**src/rtl/lsu_pkg.sv**
```systemverilog
// rtl/lsu_pkg.sv - shared types and decode helpers for the load/store unit
package lsu_pkg;

  localparam logic [2:0] F3_B  = 3'd0;
  localparam logic [2:0] F3_H  = 3'd1;
  localparam logic [2:0] F3_W  = 3'd2;
  localparam logic [2:0] F3_BU = 3'd4;
  localparam logic [2:0] F3_HU = 3'd5;

  typedef enum logic [1:0] {IDLE, FIRST, SECOND, RESP} lsu_state_t;

  function automatic logic [2:0] size_bytes(input logic [2:0] funct3);
    case (funct3[1:0])
      2'd0:    return 3'd1;
      2'd1:    return 3'd2;
      default: return 3'd4;
    endcase
  endfunction

  function automatic logic [3:0] size_mask(input logic [2:0] funct3);
    case (funct3[1:0])
      2'd0:    return 4'b0001;
      2'd1:    return 4'b0011;
      default: return 4'b1111;
    endcase
  endfunction

  // Unsigned variants exist only for loads.
  function automatic logic is_legal(input logic is_store, input logic [2:0] funct3);
    case (funct3)
      F3_B, F3_H, F3_W: return 1'b1;
      F3_BU, F3_HU:     return !is_store;
      default:          return 1'b0;
    endcase
  endfunction

endpackage

```
**src/rtl/lsu_load_align.sv**
```systemverilog
// rtl/lsu_load_align.sv - selects the addressed bytes of a load and extends them
module lsu_load_align
  import lsu_pkg::*;
(
  input  logic [55:0] data,
  input  logic [1:0]  off,
  input  logic [2:0]  funct3,
  output logic [31:0] result
);

  logic [31:0] raw;

  // The top byte of the second word can never fall inside a 4-byte window.
  always_comb begin
    case (off)
      2'd0:    raw = data[31:0];
      2'd1:    raw = data[39:8];
      2'd2:    raw = data[47:16];
      default: raw = data[55:24];
    endcase
    case (size_bytes(funct3))
      3'd1:    result = funct3[2] ? {24'b0, raw[7:0]}  : {{24{raw[7]}}, raw[7:0]};
      3'd2:    result = funct3[2] ? {16'b0, raw[15:0]} : {{16{raw[15]}}, raw[15:0]};
      default: result = raw;
    endcase
  end

endmodule

```
**src/rtl/load_store_unit.sv**
```systemverilog
// rtl/load_store_unit.sv - byte-enabled data-memory initiator with split unaligned accesses
module load_store_unit
  import lsu_pkg::*;
#(
  parameter int          ADDR_WIDTH = 32,
  parameter logic [31:0] RESP_ZERO  = 32'h0
) (
  input  logic                  clock,
  input  logic                  reset_n,
  input  logic                  req_valid,
  output logic                  req_ready,
  input  logic                  req_is_store,
  input  logic [2:0]            req_funct3,
  input  logic [ADDR_WIDTH-1:0] req_address,
  input  logic [31:0]           req_store_data,
  output logic                  resp_valid,
  output logic [31:0]           resp_load_data,
  output logic                  resp_error,
  output logic [ADDR_WIDTH-1:0] mem_address,
  output logic [31:0]           mem_write_data,
  output logic [3:0]            mem_write_enable,
  output logic                  store_enable,
  input  logic [31:0]           mem_read_data
);

  lsu_state_t            state;
  logic                  st_q;
  logic [2:0]            f3_q;
  logic [ADDR_WIDTH-1:0] addr_q;
  logic [31:0]           sdata_q;
  logic [31:0]           lo_buf;
  logic [23:0]           hi_buf;

  logic                  in_idle;
  logic                  s_store;
  logic [2:0]            s_f3;
  logic [ADDR_WIDTH-1:0] s_addr;
  logic [31:0]           s_data;
  logic [1:0]            off;
  logic [7:0]            mask;
  logic [63:0]           wdata;
  logic                  crosses;
  logic                  legal;
  logic [ADDR_WIDTH-1:0] word_addr;
  logic [31:0]           load_result;

  // In IDLE the lane math runs on the live request so FIRST outputs can be registered at acceptance.
  always_comb begin
    in_idle   = (state == IDLE);
    s_store   = in_idle ? req_is_store   : st_q;
    s_f3      = in_idle ? req_funct3     : f3_q;
    s_addr    = in_idle ? req_address    : addr_q;
    s_data    = in_idle ? req_store_data : sdata_q;
    off       = s_addr[1:0];
    mask      = {4'b0000, size_mask(s_f3)} << off;
    wdata     = {32'b0, s_data} << {off, 3'b000};
    crosses   = ({1'b0, off} + size_bytes(s_f3)) > 3'd4;
    legal     = is_legal(s_store, s_f3);
    word_addr = {s_addr[ADDR_WIDTH-1:2], 2'b00};
  end

  lsu_load_align u_align (
    .data   ({hi_buf, lo_buf}),
    .off    (addr_q[1:0]),
    .funct3 (f3_q),
    .result (load_result)
  );

  assign resp_load_data = (state == RESP && !st_q && !resp_error) ? load_result : RESP_ZERO;

  always_ff @(posedge clock or negedge reset_n) begin
    if (!reset_n) begin
      state            <= IDLE;
      st_q             <= 1'b0;
      f3_q             <= 3'd0;
      addr_q           <= '0;
      sdata_q          <= 32'd0;
      lo_buf           <= 32'd0;
      hi_buf           <= 24'd0;
      req_ready        <= 1'b1;
      resp_valid       <= 1'b0;
      resp_error       <= 1'b0;
      mem_address      <= '0;
      mem_write_data   <= 32'd0;
      mem_write_enable <= 4'd0;
      store_enable     <= 1'b0;
    end else begin
      case (state)
        IDLE: begin
          if (req_valid && req_ready) begin
            st_q      <= req_is_store;
            f3_q      <= req_funct3;
            addr_q    <= req_address;
            sdata_q   <= req_store_data;
            hi_buf    <= 24'd0;
            req_ready <= 1'b0;
            if (!legal) begin
              state      <= RESP;
              resp_valid <= 1'b1;
              resp_error <= 1'b1;
            end else begin
              state       <= FIRST;
              mem_address <= word_addr;
              if (req_is_store) begin
                store_enable     <= 1'b1;
                mem_write_enable <= mask[3:0];
                mem_write_data   <= wdata[31:0];
              end
            end
          end
        end
        FIRST: begin
          if (!st_q) lo_buf <= mem_read_data;
          if (crosses) begin
            state       <= SECOND;
            mem_address <= mem_address + ADDR_WIDTH'(4);
            if (st_q) begin
              mem_write_enable <= mask[7:4];
              mem_write_data   <= wdata[63:32];
            end
          end else begin
            state            <= RESP;
            resp_valid       <= 1'b1;
            mem_address      <= '0;
            mem_write_data   <= 32'd0;
            mem_write_enable <= 4'd0;
            store_enable     <= 1'b0;
          end
        end
        SECOND: begin
          if (!st_q) hi_buf <= mem_read_data[23:0];
          state            <= RESP;
          resp_valid       <= 1'b1;
          mem_address      <= '0;
          mem_write_data   <= 32'd0;
          mem_write_enable <= 4'd0;
          store_enable     <= 1'b0;
        end
        default: begin
          state      <= IDLE;
          resp_valid <= 1'b0;
          resp_error <= 1'b0;
          req_ready  <= 1'b1;
        end
      endcase
    end
  end

endmodule

```
**config.mk**
```make
export PLATFORM = asap7
export DESIGN_NAME = load_store_unit
export DESIGN_NICKNAME = d
export VERILOG_FILES = /design/src/rtl/lsu_pkg.sv /design/src/rtl/lsu_load_align.sv /design/src/rtl/load_store_unit.sv
export SDC_FILE = /design/constraint.sdc
export NUM_CORES = 1
export LEC_CHECK = 0
export BUFFER_PORTS_ARGS = -buffer_cell BUFx2_ASAP7_75t_R
export CORE_AREA = 1 1 15.8 23.3
export CORNER = TC
export CTS_CLUSTER_SIZE = 25
export DETAILED_ROUTE_END_ITERATION = 12
export DIE_AREA = 0 0 16.8 24.3
export PLACE_DENSITY = 0.81
export SYNTH_ARGS = -nofsm -noshare
export SYNTH_HDL_FRONTEND = slang
export SYNTH_SLANG_ARGS = --single-unit
export TNS_END_PERCENT = 30
```
**constraint.sdc**
```tcl
# times in ps, capacitances in fF
create_clock -name clock -period 430 [get_ports clock]
set_input_delay 21.5 -clock clock [delete_from_list [all_inputs] [get_ports clock]]
set_output_delay 21.5 -clock clock [all_outputs]
set_load 5 [all_outputs]
```
**asap7_excerpts/config.mk**
```make
# Excerpt of asap7/config.mk
# The design's config.mk overrides what is set with ?=.
export DONT_USE_CELLS          = *x1p*_ASAP7* *xp*_ASAP7*
export DONT_USE_CELLS          += SDF* ICG*
export PLACE_DENSITY ?= 0.60
export MIN_ROUTING_LAYER       ?= M2
export MIN_CLK_ROUTING_LAYER   ?= M4
export MAX_ROUTING_LAYER       ?= M7
```
**asap7_excerpts/tech.lef**
```lef
# Excerpt of asap7/lef/asap7_tech_1x_201209.lef
LAYER M2
  TYPE ROUTING ;
  DIRECTION HORIZONTAL ;
  WIDTH 0.018 ;
  PITCH 0.045 0.036 ;
END M2
LAYER M3
  TYPE ROUTING ;
  DIRECTION VERTICAL ;
  PITCH 0.036 ;
  WIDTH 0.018 ;
END M3
LAYER M4
  TYPE ROUTING ;
  DIRECTION HORIZONTAL ;
  PITCH 0.048 ;
  WIDTH 0.024 ;
END M4
LAYER M5
  TYPE ROUTING ;
  DIRECTION VERTICAL ;
  PITCH 0.048 ;
  WIDTH 0.024 ;
END M5
LAYER M6
  TYPE ROUTING ;
  DIRECTION HORIZONTAL ;
  PITCH 0.064 ;
  WIDTH 0.032 ;
END M6
LAYER M7
  TYPE ROUTING ;
  DIRECTION VERTICAL ;
  PITCH 0.064 ;
  WIDTH 0.032 ;
  TYPE ROUTING ;
  DIRECTION VERTICAL ;
END M7
# Excerpt of asap7/lef/asap7sc7p5t_28_R_1x_220121a.lef
SITE asap7sc7p5t
  CLASS CORE ;
  SIZE 0.054 BY 0.270 ;
END asap7sc7p5t
```
**asap7_excerpts/setRC.tcl**
```tcl
# Excerpt of asap7/setRC.tcl
# Resistance in kohm and capacitance in fF, per um of wire. Final timing uses extracted values instead.
set_layer_rc -layer M2 -resistance 4.62311E-02 -capacitance 1.84542E-01
set_layer_rc -layer M3 -resistance 3.63251E-02 -capacitance 1.53955E-01
set_layer_rc -layer M4 -resistance 2.03083E-02 -capacitance 1.89434E-01
set_layer_rc -layer M5 -resistance 1.93005E-02 -capacitance 1.71593E-01
set_layer_rc -layer M6 -resistance 1.18619E-02 -capacitance 1.76146E-01
set_layer_rc -layer M7 -resistance 1.25311E-02 -capacitance 1.47030E-01
set_wire_rc -signal -resistance 3.23151E-02 -capacitance 1.73323E-01
set_wire_rc -clock -resistance 5.13971E-02 -capacitance 1.44549E-01
```
**asap7_excerpts/cells.lib**
```liberty
/* Parts of the Liberty data used for synthesis and timing (excerpt, values as in the source). It
   holds, for a selection of cell families, the type with the most total area after synthesis of run
   1. It also covers part of the worst setup path after layout of run 1. Delay tables are given for
   some arcs of that path, cut to the rows and columns near its slews and loads. Where several
   tables fit an arc's edges, the slowest sets its delay; tables that set no delay on this path are
   left out. Further tables are examples, with their first few index points only. All files have the
   units and conditions of the first. Other cells, attributes and tables are omitted. */
/* asap7/lib/NLDM/asap7sc7p5t_AO_RVT_TT_nldm_211120.lib.gz */
library (asap7sc7p5t_AO_RVT_TT_nldm_211120) {
  delay_model : table_lookup;
  capacitive_load_unit (1,ff);
  leakage_power_unit : "1pW";
  time_unit : "1ps";
  voltage_unit : "1V";
  nom_temperature : 25;
  nom_voltage : 0.7;
  operating_conditions (PVT_0P7V_25C) {
    process : 1;
    temperature : 25;
    voltage : 0.7;
  }
  cell (AO21x1_ASAP7_75t_R) {
    area : 0.08748;
    leakage_power () {
      value : 121.333;
    }
    pin (Y) {
      direction : output;
      function : "(A1 * A2) + (B)";
    }
    pin (A1) {
      direction : input;
      capacitance : 0.556025;
      rise_capacitance : 0.556025;
      fall_capacitance : 0.547479;
    }
    pin (A2) {
      direction : input;
      capacitance : 0.57002;
      rise_capacitance : 0.57002;
      fall_capacitance : 0.56961;
    }
    pin (B) {
      direction : input;
      capacitance : 0.570737;
      rise_capacitance : 0.56451;
      fall_capacitance : 0.570737;
    }
  }
}
/* asap7/lib/NLDM/asap7sc7p5t_INVBUF_RVT_TT_nldm_220122.lib.gz */
library (asap7sc7p5t_INVBUF_RVT_TT_nldm_211120) {
  lu_table_template (delay_template_7x7_x1) {
    variable_1 : input_net_transition;
    variable_2 : total_output_net_capacitance;
  }
  cell (BUFx2_ASAP7_75t_R) {
    area : 0.0729;
    pin (Y) {
      direction : output;
      function : "A";
      timing () {
        related_pin : "A";
        timing_sense : positive_unate;
        timing_type : combinational;
        cell_fall (delay_template_7x7_x1) {
          index_1 ("5, 10, 20");
          index_2 ("1.44, 2.88, 5.76, 11.52");
          values ( \
            "18.469, 21.5177, 26.7805, 36.4587", \
            "20.1543, 23.2247, 28.4881, 38.1668", \
            "23.8343, 26.8191, 32.0155, 41.7962" \
          );
        }
      }
    }
    pin (A) {
      direction : input;
      capacitance : 0.534279;
      rise_capacitance : 0.534279;
      fall_capacitance : 0.53423;
    }
  }
  cell (BUFx4f_ASAP7_75t_R) {
    area : 0.11664;
    pin (Y) {
      direction : output;
      function : "A";
      timing () {
        related_pin : "A";
        timing_sense : positive_unate;
        timing_type : combinational;
        cell_fall (delay_template_7x7_x1) {
          index_1 ("20, 40, 80");
          index_2 ("5.76, 11.52");
          values ( \
            "25.9408, 31.1485", \
            "32.2832, 37.5894", \
            "41.0096, 46.4767" \
          );
        }
      }
    }
    pin (A) {
      direction : input;
      capacitance : 1.00419;
      rise_capacitance : 1.00419;
      fall_capacitance : 1.00375;
    }
  }
}
/* asap7/lib/NLDM/asap7sc7p5t_OA_RVT_TT_nldm_211120.lib.gz */
library (asap7sc7p5t_OA_RVT_TT_nldm_211120) {
  lu_table_template (delay_template_7x7_x1) {
    variable_1 : input_net_transition;
    variable_2 : total_output_net_capacitance;
  }
  power_lut_template (power_template_7x7_x1) {
    variable_1 : input_transition_time;
    variable_2 : total_output_net_capacitance;
  }
  cell (OA211x2_ASAP7_75t_R) {
    area : 0.11664;
    pin (Y) {
      direction : output;
      function : "(A1 * B * C) + (A2 * B * C)";
      timing () {
        related_pin : "C";
        timing_sense : positive_unate;
        timing_type : combinational;
        when : "(A1 * A2 * B)";
        cell_fall (delay_template_7x7_x1) {
          index_1 ("20, 40, 80");
          index_2 ("1.44, 2.88, 5.76");
          values ( \
            "42.104, 46.1781, 52.5883", \
            "49.774, 53.8421, 60.2916", \
            "64.0913, 68.2256, 74.6866" \
          );
        }
      }
    }
    pin (A1) {
      direction : input;
      capacitance : 0.488092;
      rise_capacitance : 0.483123;
      fall_capacitance : 0.488092;
    }
    pin (A2) {
      direction : input;
      capacitance : 0.516908;
      rise_capacitance : 0.516651;
      fall_capacitance : 0.516908;
    }
    pin (B) {
      direction : input;
      capacitance : 0.393812;
      rise_capacitance : 0.393812;
      fall_capacitance : 0.387549;
    }
    pin (C) {
      direction : input;
      capacitance : 0.404454;
      rise_capacitance : 0.404454;
      fall_capacitance : 0.395856;
    }
  }
  cell (OA21x2_ASAP7_75t_R) {
    area : 0.10206;
    leakage_power () {
      value : 177.822;
    }
    pin (Y) {
      direction : output;
      function : "(A1 * B) + (A2 * B)";
      timing () {
        related_pin : "A1";
        timing_sense : positive_unate;
        timing_type : combinational;
        cell_fall (delay_template_7x7_x1) {
          index_1 ("20, 40");
          index_2 ("1.44, 2.88, 5.76");
          values ( \
            "27.6404, 31.1131, 36.8611", \
            "32.2388, 35.7356, 41.5246" \
          );
        }
      }
      internal_power () {
        related_pin : "B";
        when : "(!A1 * A2)";
        rise_power (power_template_7x7_x1) {
          index_1 ("5, 10");
          index_2 ("1.44, 2.88, 5.76");
          values ( \
            "0.171632, 0.179926, 0.188341", \
            "0.167973, 0.176017, 0.184647" \
          );
        }
      }
    }
    pin (A1) {
      direction : input;
      capacitance : 0.554684;
      rise_capacitance : 0.547145;
      fall_capacitance : 0.554684;
    }
    pin (A2) {
      direction : input;
      capacitance : 0.584891;
      rise_capacitance : 0.583924;
      fall_capacitance : 0.584891;
    }
    pin (B) {
      direction : input;
      capacitance : 0.572654;
      rise_capacitance : 0.572654;
      fall_capacitance : 0.565111;
    }
  }
}
/* asap7/lib/NLDM/asap7sc7p5t_SEQ_RVT_TT_nldm_220123.lib */
library (asap7sc7p5t_SEQ_RVT_TT_nldm_220123) {
  lu_table_template (delay_template_7x7) {
    variable_1 : input_net_transition;
    variable_2 : total_output_net_capacitance;
  }
  power_lut_template (passive_power_template_7x1) {
    variable_1 : input_transition_time;
  }
  cell (DFFASRHQNx1_ASAP7_75t_R) {
    area : 0.37908;
    leakage_power () {
      value : 288.555;
    }
    pin (QN) {
      direction : output;
      function : "IQN";
      timing () {
        related_pin : "CLK";
        timing_sense : non_unate;
        timing_type : rising_edge;
        cell_fall (delay_template_7x7) {
          index_1 ("5, 10, 20, 40");
          index_2 ("5.76, 11.52");
          values ( \
            "80.6453, 102.26", \
            "82.3745, 103.994", \
            "85.7377, 107.359", \
            "91.4094, 113.046" \
          );
        }
      }
    }
    pin (CLK) {
      direction : input;
      capacitance : 0.462899;
      rise_capacitance : 0.462899;
      fall_capacitance : 0.461096;
      internal_power () {
        when : "(!D * !RESETN * !SETN * !QN)";
        rise_power (passive_power_template_7x1) {
          index_1 ("5, 10");
          values ( \
            "0.267014, 0.264108" \
          );
        }
      }
    }
    pin (D) {
      direction : input;
      capacitance : 0.561679;
      rise_capacitance : 0.561679;
      fall_capacitance : 0.558755;
    }
    pin (RESETN) {
      direction : input;
      capacitance : 0.73979;
      rise_capacitance : 0.73979;
      fall_capacitance : 0.737324;
    }
    pin (SETN) {
      direction : input;
      capacitance : 1.07945;
      rise_capacitance : 1.07724;
      fall_capacitance : 1.07945;
    }
    ff (IQN,IQNN) {
      clear : "!SETN";
      clocked_on : "CLK";
      next_state : "!D";
      preset : "!RESETN";
    }
  }
}
/* asap7/lib/NLDM/asap7sc7p5t_SIMPLE_RVT_TT_nldm_211120.lib.gz */
library (asap7sc7p5t_SIMPLE_RVT_TT_nldm_211120) {
  lu_table_template (delay_template_7x7_x1) {
    variable_1 : input_net_transition;
    variable_2 : total_output_net_capacitance;
  }
  cell (NOR2x1_ASAP7_75t_R) {
    area : 0.08748;
    leakage_power () {
      value : 82.0628;
    }
    pin (Y) {
      direction : output;
      function : "(!A * !B)";
    }
    pin (A) {
      direction : input;
      capacitance : 1.00136;
      rise_capacitance : 0.963743;
      fall_capacitance : 1.00136;
    }
    pin (B) {
      direction : input;
      capacitance : 1.01718;
      rise_capacitance : 1.01718;
      fall_capacitance : 1.01471;
    }
  }
  cell (OR3x1_ASAP7_75t_R) {
    area : 0.08748;
    pin (Y) {
      direction : output;
      function : "(A) + (B) + (C)";
      timing () {
        related_pin : "B";
        timing_sense : positive_unate;
        timing_type : combinational;
        cell_fall (delay_template_7x7_x1) {
          index_1 ("5, 10, 20");
          index_2 ("0.72, 1.44, 2.88, 5.76");
          values ( \
            "27.4302, 31.0292, 36.947, 47.2419", \
            "28.5706, 32.1562, 38.094, 48.3869", \
            "30.9661, 34.5532, 40.4876, 50.7821" \
          );
        }
      }
    }
    pin (A) {
      direction : input;
      capacitance : 0.591509;
      rise_capacitance : 0.591509;
      fall_capacitance : 0.589412;
    }
    pin (B) {
      direction : input;
      capacitance : 0.553062;
      rise_capacitance : 0.541743;
      fall_capacitance : 0.553062;
    }
    pin (C) {
      direction : input;
      capacitance : 0.553348;
      rise_capacitance : 0.540973;
      fall_capacitance : 0.553348;
    }
  }
}
```
* Use of the excerpt's cells after synthesis of run 1
Cells by type:
- DFFASRHQNx1 | number 193, area 73.162 µm²
- OA21x2 | number 126, area 12.860 µm²
- AO21x1 | number 139, area 12.160 µm²
- OA211x2 | number 85, area 9.914 µm²
- NOR2x1 | number 79, area 6.911 µm²
- BUFx2 | number 91, area 6.634 µm²
- OR3x1 | number 19, area 1.662 µm²
- BUFx4f | number 4, area 0.467 µm²
- types not in the excerpt (35) | number 638, area 62.796 µm²
- all cells | number 1374, area 186.566 µm²

* Slew, load and delay along the final worst setup path of run 1
With extracted wires. A load is pins plus wire; the timer also models wire resistance, so a delay can differ from the table's value at that load.
Launch: path kind register to output, clock arrival at the launching flip-flop 79.7 ps
Arcs:
- DFFASRHQNx1 | timing arc CLK to QN, edge in and out rise to fall, input wire delay 0.0 ps, input slew 14.2 ps, load capacitance 5.91 fF, cell delay 84.1 ps, arrival at the output 163.7 ps
- BUFx4f | timing arc A to Y, edge in and out fall to fall, input wire delay 0.7 ps, input slew 58.9 ps, load capacitance 10.86 fF, cell delay 40.0 ps, arrival at the output 204.5 ps
- OA211x2 | timing arc C to Y, edge in and out fall to fall, input wire delay 0.6 ps, input slew 26.5 ps, load capacitance 1.44 fF, cell delay 44.6 ps, arrival at the output 249.6 ps
- OR3x1 | timing arc B to Y, edge in and out fall to fall, input wire delay 0.1 ps, input slew 15.3 ps, load capacitance 1.71 fF, cell delay 34.5 ps, arrival at the output 284.2 ps
- OA211x2 | timing arc B to Y, edge in and out fall to fall, input wire delay 0.1 ps, input slew 20.0 ps, load capacitance 6.66 fF, cell delay 51.5 ps, arrival at the output 335.8 ps
- OA21x2 | timing arc A1 to Y, edge in and out fall to fall, input wire delay 1.8 ps, input slew 34.9 ps, load capacitance 1.38 fF, cell delay 30.9 ps, arrival at the output 368.4 ps
- BUFx2 | timing arc A to Y, edge in and out fall to fall, input wire delay 0.2 ps, input slew 11.5 ps, load capacitance 5.35 fF, cell delay 28.0 ps, arrival at the output 396.6 ps
At the end point: data arrival time 397.1 ps, data required time 408.5 ps, path slack 11.4 ps

==> results of run 1 <==
## logic make-up (layout without fill, tap and decap cells)
group                     count (synthesis)  in the layout  synth area share
and+or+nand+nor                         323            323             0.162
xor gates and xnor gates                  3              3           0.00266
DFF                                     193            193             0.392
buffers and inverters                   281            705            0.0941
AOI/OAI and AO/OA                       572            573             0.348
other                                     2            195          0.000469
## metrics by stage
stage	power, µW	worst slack, ps	area (µm²)	instances
after floorplan	454	103	195	1567
after global placement	500	59.0	208	1846
after detailed placement	501	52.3	208	1846
after CTS	1060	0.888	235	2152
after global routing	1090	0.329	235	2156
final	1060	11.4	235	2156
## layout make-up
class	instances	area (µm²)
multi-input combinational	899	95.9
fill	1595	90.9
sequential	193	73.2
timing repair buffer	518	39.4
tie	195	8.53
inverter	155	6.81
clock buffer	22	6.04
tap	164	4.78
clock inverter	10	0.919
## per-layer routing
metal | global-route usage | share of wire | up-vias
M4 | 0.0348 | 0.13 | 162
M5 | 0.0388 | 0.033 | 0
M2 | 0.311 | 0.30 | 8694
M3 | 0.325 | 0.54 | 1457
M1 | - | - | 5856
M7 | 0 | 0 | -
M6 | 0 | 0 | 0
## worst max-delay path: stages, from the launching register on
cell and delay [ps]:
DFFASRHQNx1 84, BUFx4f 40, OA211x2 45, OR3x1 34, OA211x2 52, OA21x2 31
BUFx2 28
## registers in the layout (all words and copies together) (netlist names)
signal,cells
lo_buf,32
mem_write_data,32
sdata_q,32
mem_address,30
addr_q,29
hi_buf,24
mem_write_enable,4
f3_q,3
state,2
req_ready,1
resp_error,1
resp_valid,1
st_q,1
store_enable,1
## path summary, 6_finish.rpt
path / start / end / slack [ps] / cells past startpoint
max: addr_q[0]$_DFFE_PN0P_ / resp_load_data[29] / 11 / 6
min: req_address[8] / mem_address[8]$_DFFE_PN0P_ / 3 / 5
max reg2reg: state[0]$_DFFE_PN0P_ / sdata_q[0]$_DFFE_PN0P_ / 26 / 7
min reg2reg: mem_write_enable[3]$_DFFE_PN0P_ / mem_write_enable[3]$_DFFE_PN0P_ / 58 / 1
max in group asynchronous: reset_n / st_q$_DFFE_PN0P_ / 340 / 5
min in group asynchronous: reset_n / req_ready$_DFFE_PN1P_ / 14 / 5
## where the power goes
group          internal, µW  switching (µW)
Combinational          81.1            87.9
Clock                   306             226
Sequential              355            6.40
## synth_stat cells, types with 2 or more instances
master	instances	area (µm²)
AND2x2	57	4.99
AND3x1	39	3.41
AND4x1	4	0.408
AND5x1	2	0.233
AO21x1	139	12.2
AO221x1	11	1.60
AO222x2	6	1.05
AO22x1	43	5.64
AO32x1	16	1.87
AOI211x1	11	1.92
AOI21x1	47	5.48
AOI22x1	14	2.04
BUFx12f	2	0.525
BUFx2	91	6.63
BUFx3	19	1.66
BUFx4f	4	0.467
BUFx6f	9	1.31
DFFASRHQNx1	193	73.2
INVx1	155	6.78
NAND2x1	63	5.51
NAND3x1	17	2.73
NOR2x1	79	6.91
OA211x2	85	9.91
OA21x2	126	12.9
OA222x2	4	0.700
OA31x2	10	2.19
OAI21x1	49	5.72
OAI22x1	7	1.02
OR2x2	8	0.700
OR2x4	3	0.350
OR3x1	19	1.66
OR4x1	24	2.45
OR4x2	2	0.233
OR5x1	6	0.700
XNOR2x2	2	0.321
## repair_timing
action / CTS / global route
endpoints found under the hold margin: 230 / 1
setup buffers: 0 / 2
gates cloned: 0 / 1
setup endpoints to repair: 17 / 21
hold buffers: 274 / 1
==> metrics.csv, run 1 <==
metric;value;unit
first_pass_iters;7;
wl;5.00;mm
hold_violations;0;
numCtsBuffers;17;
yosysSeqAreaShare;0.392;
yosysUniqueCellTypes;43;
wire_per_inst;2.32;µm
tns;0;ps
hp-class;input port to register;
slew_violations;0;
grt_pass1_vias;14701;
die_y;24.3;µm
final_common_cell;BUFx2;
place.gp.congestion;0.608;
grt_use_total;0.146;
start_util;0.572;
yosysWarnings;1;
ir_worst_vdd;3.05;mV
rows;82;
async_reset_ff_frac;1.00;
worst_ep_required_time;409;ps
final_cell_mix;479 x BUFx2, 193 x DFFASRHQNx1, 193 x TIEHIx1, 154 x INVx1, 139 x AO21x1;
post_drt_via_cell_ratio;7.50;
ioPinCount;207;
grt_first_pass_wirelength;7.67;mm
rsz0062_at_grt;false;
grt_max_degree;88;
startpoint_type;register;
post-route-period-util;0.974;
postRouteAntennaNets;0;
max_freq;2.39;GHz
cts_max_path_buffers;2;
setup_viol;0;
drive_gt1_frac;0.431;
drc;0;
grt-ovfl-total;0;
cp.arrival;397;ps
period_minus_slack;419;ps
cts_root_buffer;BUFx8;
die_x;16.8;µm
dpl.hpwl;3.33;mm
crit_type;register to output pin;
io_buffers;204;
synth-main-ff-cell;DFFASRHQNx1;
wl_m2;1.49;mm
drt_iter0_drc;434;
leakage;0.198;µW
post-route-util;0.721;
ys_ff_latch;193;
cp-end-kind;output pin;
final_nets;2082;
slew_headroom;0.369;
status;completed;
worst_pin_slew;202;ps
insertedDiodeCount;0;
die_area;408;µm²
wl_m3;2.68;mm
netlist_instances;1374;
core_area;326;µm²
netlist_area;187;µm²
clkTransAtPathRegs;15;ps
vias;16169;
clock_sink_count;193;
max_cap_viol_count;0;
wl_m4;666;µm
whs;3.27;ps
syn_to_final_growth;26.2;%
clkLatencyLatePin;81;ps
cts_tree;done;
postSynthAreaPerCell;0.136;µm²
power_density;4520;nW/µm²
critPathMaxFanout;17;
worst_clock_skew;6.88;ps
h-tree-depth;4;
(Power assumes the default switching activity.)
==> run 2: changes to the inputs <==
--- a/config.mk
+++ b/config.mk
@@ -6,13 +6,15 @@
 export NUM_CORES = 1
 export LEC_CHECK = 0
 export BUFFER_PORTS_ARGS = -buffer_cell BUFx2_ASAP7_75t_R
-export CORE_AREA = 1 1 15.8 23.3
+export CORE_AREA = 1 1 16.3 24
 export CORNER = TC
 export CTS_CLUSTER_SIZE = 25
 export DETAILED_ROUTE_END_ITERATION = 12
-export DIE_AREA = 0 0 16.8 24.3
-export PLACE_DENSITY = 0.81
+export DIE_AREA = 0 0 17.3 25
+export PLACE_DENSITY = 0.78
 export SYNTH_ARGS = -nofsm -noshare
 export SYNTH_HDL_FRONTEND = slang
+export SYNTH_HIERARCHICAL = 1
+export SYNTH_MINIMUM_KEEP_SIZE = 0
 export SYNTH_SLANG_ARGS = --single-unit
 export TNS_END_PERCENT = 30
==> constraint.sdc (replaced) <==
# times in ps, capacitances in fF
create_clock -name clock -period 340 [get_ports clock]
set_input_delay 17 -clock clock [delete_from_list [all_inputs] [get_ports clock]]
set_output_delay 17 -clock clock [all_outputs]
set_load 5 [all_outputs]
==> run 2 against run 1 <==
The run now ends with setup timing unresolved. Total power grew to 5.5 times the previous value. Wire length shrank 4.3%. Clock skew grew 1.8 ps. Area after synthesis shrank 2.8%. Design area grew 4.6%. Critical path depth grew 2. Highest routed layer unchanged.
==> metrics.csv, run 2 <==
metric;value;unit;change
die_x;17.3;µm;+3.0%
wl_m3;2.63;mm;-2.1%
drt_iter0_drc;513;;+18%
first_pass_iters;4;;-3
wl_m4;501;µm;-25%
endpoint;resp_load_data[25];;
grt_use_total;0.133;;-0.0132
postRouteAntennaNets;0;;unchanged
clkLatencyLatePin;82;ps;about the same
async_reset_ff_frac;1.00;;unchanged
final_nets;2197;;+5.5%
grt-ovfl-total;0;;unchanged
place.gp.congestion;0.592;;-2.6%
hold_violations;0;;unchanged
slew_headroom;0.478;;+0.109
yosysUniqueCellTypes;42;;-2.3%
dpl.hpwl;3.34;mm;about the same
hp-class;input port to register;;
worst_pin_slew;167;ps;-34.9 ps
final_area;246;µm²;+4.6%
critPathMaxFanout;13;;-4
grt_first_pass_wirelength;7.45;mm;-2.9%
netlist_instances;1365;;-0.66%
yosysSeqAreaShare;0.410;;+0.0177
place_area;209;µm²;+0.58%
die_area;433;µm²;+5.9%
ys_ff_latch;196;;+1.6%
vias;15810;;-2.2%
final_cell_mix;501 x BUFx2, 196 x DFFASRHQNx1, 196 x TIEHIx1, 191 x INVx1, 172 x AO21x1;;
insertedDiodeCount;0;;unchanged
h-tree-depth;4;;unchanged
clkTransAtPathRegs;16;ps;about the same
yosys-top-cells-count;196 x DFFASRHQNx1, 196 x INVx1, 172 x AO21x1;;
numCtsBuffers;17;;unchanged
core_area;345;µm²;+5.8%
wl;4.78;mm;-4.3%
synth_top_cell_area_share;0.410;;+0.0177
post-route-util;0.713;;-0.00837
setup_viol;81;;+81
power.total;5880;µW;+450%
grt_max_degree;128;;+45%
crit_type;register to output pin;;
place_inst;1902;;+3.0%
slew_violations;0;;unchanged
grt_pass1_vias;14784;;+0.56%
layout.cells.non_filler;2275;;+5.5%
cts_max_path_buffers;2;;unchanged
yosysTopAreaCell;DFFASRHQNx1;;
startpoint_type;register;;
leakage;0.182;µW;-7.6%
clock_sink_count;196;;+1.6%
cts_tree;done;;
yosysWarnings;33;;+32
violations;setup timing;;
drc;0;;unchanged
r2r-start;state[0]$_DFFE_PN0P_;;
die_y;25;µm;+2.9%
period_minus_slack;378;ps;
cp.arrival;361;ps;-36 ps
rsz0062_at_grt;true;;
r2r_slack;-21;ps;-46 ps
dp_slack;2.56;ps;-49.8 ps
max_cap_viol_count;0;;unchanged
io_buffers;204;;unchanged
power_density;23900;nW/µm²;+430%
cts_root_buffer;BUFx8;;
drive_gt1_frac;0.445;;+0.0140
ioPinCount;207;;unchanged
ir_worst_vdd;9.86;mV;+220%
post_drt_via_cell_ratio;6.95;;-7.3%
cp-end-kind;output pin;;
start_util;0.525;;-0.0467
timing.final.ws_setup;-38.5;ps;-49.8 ps
wire_per_inst;2.10;µm;-9.3%
synth-main-ff-cell;DFFASRHQNx1;;
max_freq;2.64;GHz;
rows;84;;+2.4%
syn_to_final_growth;35.8;%;
post-route-period-util;1.11;;
r2r_cells;7;;unchanged
final_common_cell;BUFx2;;
status;finished with violations;;
worst_ep_required_time;323;ps;-85 ps
startpoint;addr_q[1]$_DFFE_PN0P_;;
netlist_area;181;µm²;-2.8%
postSynthAreaPerCell;0.133;µm²;-2.2%
wl_m2;1.49;mm;+0.34%
synth_area_leaders;DFFASRHQNx1 41%, AO21x1 8.3%, NOR2x1 6.8%;;
r2r-end;mem_write_data[5]$_DFFE_PN0P_;;
worst_clock_skew;8.66;ps;+1.78 ps
-- run 2: layout make-up --
cell class,instances,area [µm²]
Sequential cell,196,74.3
Inverter,198,8.84
Timing Repair Buffer,616,50.4
Clock inverter,9,1.60
Clock buffer,23,6.31
Fill cell,1684,99.1
Tap cell,168,4.90
Tie cell,198,8.66
Multi-Input combinational cell,867,91.3
-- run 2: kinds of logic after synthesis --
kind of cell	count (synthesis)	synth area share
compound gates	477	0.302
xor+xnor	3	0.00265
buf+inv	300	0.0930
flops	196	0.410
other cells	2	0.000483
simple gates	387	0.192
-- run 2: what timing repair did --
action | CTS | global route
hold endpoints to repair | 224 | 0
pin swaps | 9 | 3
hold buffers | 329 | 0
endpoints found under the setup margin | 76 | 136
cloned | 0 | 2
setup buffers | 4 | 6
-- run 2: worst min path at each step --
stage | start | end | slack, ps | cells after the start
after floorplan | reset_n | req_ready$_DFFE_PN1P_ | -10 | 0
after CTS | req_address[21] | addr_q[21]$_DFFE_PN0P_ | 2 | 5
after global placement | mem_read_data[24] | lo_buf[24]$_DFFE_PN0P_ | 42 | 2
final | mem_read_data[24] | lo_buf[24]$_DFFE_PN0P_ | 6 | 5
after global routing | mem_read_data[25] | lo_buf[25]$_DFFE_PN0P_ | 4 | 5
after detailed placement | reset_n | addr_q[22]$_DFFE_PN0P_ | 42 | 1
-- run 2: report_power, final --
part           internal (µW)  switching [µW]  leakage [µW]
logic                   1850            1930         0.138
clock network            406             291        0.0111
registers               1160             243        0.0334
total                   3420            2460         0.182
-- run 2: layer usage --
layer,track usage,vias up,share of wire
M1,-,5931,-
M2,0.270,8505,0.31
M3,0.304,1210,0.55
M4,0.0310,164,0.10
M5,0.0374,0,0.034
M6,0,0,0
M7,0,-,0
-- run 2: per-stage QoR --
| stage | setup TNS [ps] | hold slack, ps |
|---|---|---|
| 4_1_cts | -1001 | 2.41 |
| 3_5_place_dp | 0 | 42.0 |
| 5_1_grt | -2251 | 3.80 |
| 3_3_place_gp | 0 | 41.9 |
| 2_1_floorplan | -21.3 | -9.67 |
| 6_report | -1598 | 6.38 |
-- run 2: worst max-delay path, stage by stage, from the launching register on --
cell	delay [ps]
DFFASRHQNx1	63
INVx3	30
INVx4	19
BUFx4f	31
AO21x1	29
OA211x2	32
OR3x1	29
AND2x2	21
BUFx3	23
==> run 3: changes to the inputs <==
==> constraint.sdc (replaced) <==
# times in ps, capacitances in fF
create_clock -name clock -period 320 [get_ports clock]
set_input_delay 16 -clock clock [delete_from_list [all_inputs] [get_ports clock]]
set_output_delay 16 -clock clock [all_outputs]
set_load 5 [all_outputs]
==> run 3 against run 2 <==
Clock-buffer cell count fell by 4. Largest cell class unchanged. Via count rose by 3.1%. Sequential share of layout area fell by 0.68 points. Flip-flop and latch count did not move. The flow still finishes with violations (setup timing). Register-to-register slack got worse by 17 ps. Global-route usage rose by 0.31 points. Combinational power rose by 12%. Design area rose by 2.3%. First-iteration DRC count fell by 43%. Worst hold slack got worse by 2.4 ps.
==> metrics.csv, run 3 (synthesized netlist as in run 2, its figures left out) <==
metric;value;unit;change
setup_viol;97;;+20%
grt_pass1_vias;15023;;+1.6%
post-route-util;0.730;;+0.0165
timing.final.ws_setup;-75.3;ps;-36.9 ps
worst_pin_slew;135;ps;-32.2 ps
layout.cells.non_filler;2328;;+2.3%
grt_first_pass_wirelength;7.63;mm;+2.5%
worstHoldStart;mem_read_data[25];;
max_stage_delay;66;ps;+3 ps
cts_max_path_buffers;2;;unchanged
place_area;214;µm²;+2.2%
io_buffers;204;;unchanged
ir_worst_vdd;10.5;mV;+6.7%
tns;-3463;ps;-1865 ps
cp_num_buf_inv;4;;unchanged
worst_clock_skew;7.69;ps;-0.965 ps
crit_chain;INVx3 -> BUFx12f -> AND2x4 -> AO21x1 -> AO32x1 -> BUFx3 -> OR3x1 -> AND2x2 -> BUFx6f;;
grt_max_degree;65;;-49%
first_pass_iters;4;;unchanged
crit_path_top_delay_cell;DFFASRHQNx1;;
post_drt_via_cell_ratio;7.00;;+0.73%
h-tree-depth;4;;unchanged
violations;setup timing;;
leakage;0.193;µW;+5.8%
cts_tree;done;;
vias;16296;;+3.1%
final_area;252;µm²;+2.3%
grt_use_total;0.136;;+0.00309
drt_iter0_drc;290;;-43%
die_x;17.3;µm;unchanged
post-route-period-util;1.24;;
clkTransAtPathRegs;16;ps;about the same
period_minus_slack;395;ps;
start_util;0.525;;unchanged
crit_type;register to output pin;;
wire_per_inst;2.13;µm;+1.1%
power_density;25500;nW/µm²;+6.7%
die_y;25;µm;unchanged
insertedDiodeCount;0;;unchanged
final_nets;2250;;+2.4%
cts_root_buffer;BUFx8;;
die_area;433;µm²;unchanged
cp-end-kind;output pin;;
slew_headroom;0.578;;+0.101
startpoint_type;register;;
core_area;345;µm²;unchanged
cp_top_family;buffers and inverters;;
r2r-start;addr_q[1]$_DFFE_PN0P_;;
r2r_cells;11;;+4
grt-ovfl-total;0;;unchanged
syn_to_final_growth;39.0;%;
min_path_cells;5;;unchanged
place_inst;1948;;+2.4%
final_common_cell;BUFx2;;
worst_ep_required_time;304;ps;-19 ps
drive_gt1_frac;0.451;;+0.00668
clkLatencyLatePin;83;ps;about the same
rsz0062_at_grt;true;;
r2r-end;mem_write_data[28]$_DFFE_PN0P_;;
max_cap_viol_count;0;;unchanged
final_cell_mix;496 x BUFx2, 196 x DFFASRHQNx1, 196 x TIEHIx1, 193 x INVx1, 172 x AO21x1;;
status;finished with violations;;
hold_violations;0;;unchanged
min_to;lo_buf[25]$_DFFE_PN0P_;;
dpl.hpwl;3.45;mm;+3.4%
hp-class;input port to register;;
slew_violations;0;;unchanged
postRouteAntennaNets;0;;unchanged
drc;0;;unchanged
cp.arrival;379;ps;+18 ps
clock_sink_count;196;;unchanged
wl;4.95;mm;+3.5%
startpoint;addr_q[1]$_DFFE_PN0P_;;
ioPinCount;207;;unchanged
numCtsBuffers;17;;unchanged
r2r_slack;-38;ps;-17 ps
critPathMaxFanout;8;;-5
rows;84;;unchanged
place.gp.congestion;0.587;;-0.90%
max_freq;2.53;GHz;
==> run 3: cell types whose count changed in the layout (fill, tap and decap cells not counted), moves of 2 or more <==
cell | previous run | this run
BUFx12f | 2 | 8
BUFx2 | 501 | 496
NOR2x2 | 14 | 1
NOR2x1 | 126 | 139
CKINVDCx5p33 | 3 | 1
BUFx4f | 3 | 6
INVx1 | 191 | 193
CKINVDCx6p67 | 0 | 3
INVx3 | 2 | 4
BUFx6f | 41 | 67
BUFx10 | 4 | 1
BUFx3 | 63 | 88
==> run 3: final cells by class <==
cell class              count  area, µm²
clock buffers              19       5.66
clock inverters            13       2.26
fillers                  1586       93.4
inverters                 198       8.78
multi-input cells         867       90.4
flip-flops and latches    196       74.3
well taps                 168       4.90
tie cells                 198       8.66
repair buffers            668       56.9
repair inverters            1     0.0875
==> run 3: worst max-delay path by stage <==
stage,end,depth (start not counted)
after floorplan,mem_address[19]$_DFFE_PN0P_,7
after global placement,mem_address[31]$_DFFE_PN0P_,7
after detailed placement,mem_address[31]$_DFFE_PN0P_,7
after CTS,resp_load_data[31],9
after global routing,resp_load_data[16],9
final,resp_load_data[16],9
==> run 3: power breakdown <==
group          internal (µW)  total (µW)  leakage [µW]  switching [µW]
clock                    401         727        0.0107             326
combinational           2100        4220         0.149            2120
sequential              1230        1470        0.0334             244
==> run 3: repair_timing <==
| action | in CTS | in global routing |
|---|---|---|
| gates cloned | 4 | 6 |
| setup endpoints to repair | 79 | 187 |
| hold buffers | 321 | 0 |
| hold endpoints to repair | 219 | 0 |
| setup buffers | 8 | 11 |
| pin swaps | 21 | 18 |
==> run 3: tightest hold or removal path: cells and delay by family <==
family                 cells  cell delay [ps]
AO/OA/AOI/OAI              1               19
buffers and inverters      4               66
==> run 3: stage by stage <==
stage	hold slack, ps	setup slack, ps	power, µW
final	3.95	-75.3	6420
after global routing	3.24	-83.3	6600
after CTS	1.42	-69.6	6240
after detailed placement	41.2	-16.8	5260
after global placement	40.6	-10.6	5210
after floorplan	-10.7	-36.7	4530
==> run 3: routing by layer <==
layer  GRT usage  wire length (µm)
M7             0                 0
M3         0.317              2780
M2         0.275              1530
M4        0.0327               490
M6             0                 0
M5        0.0321               147
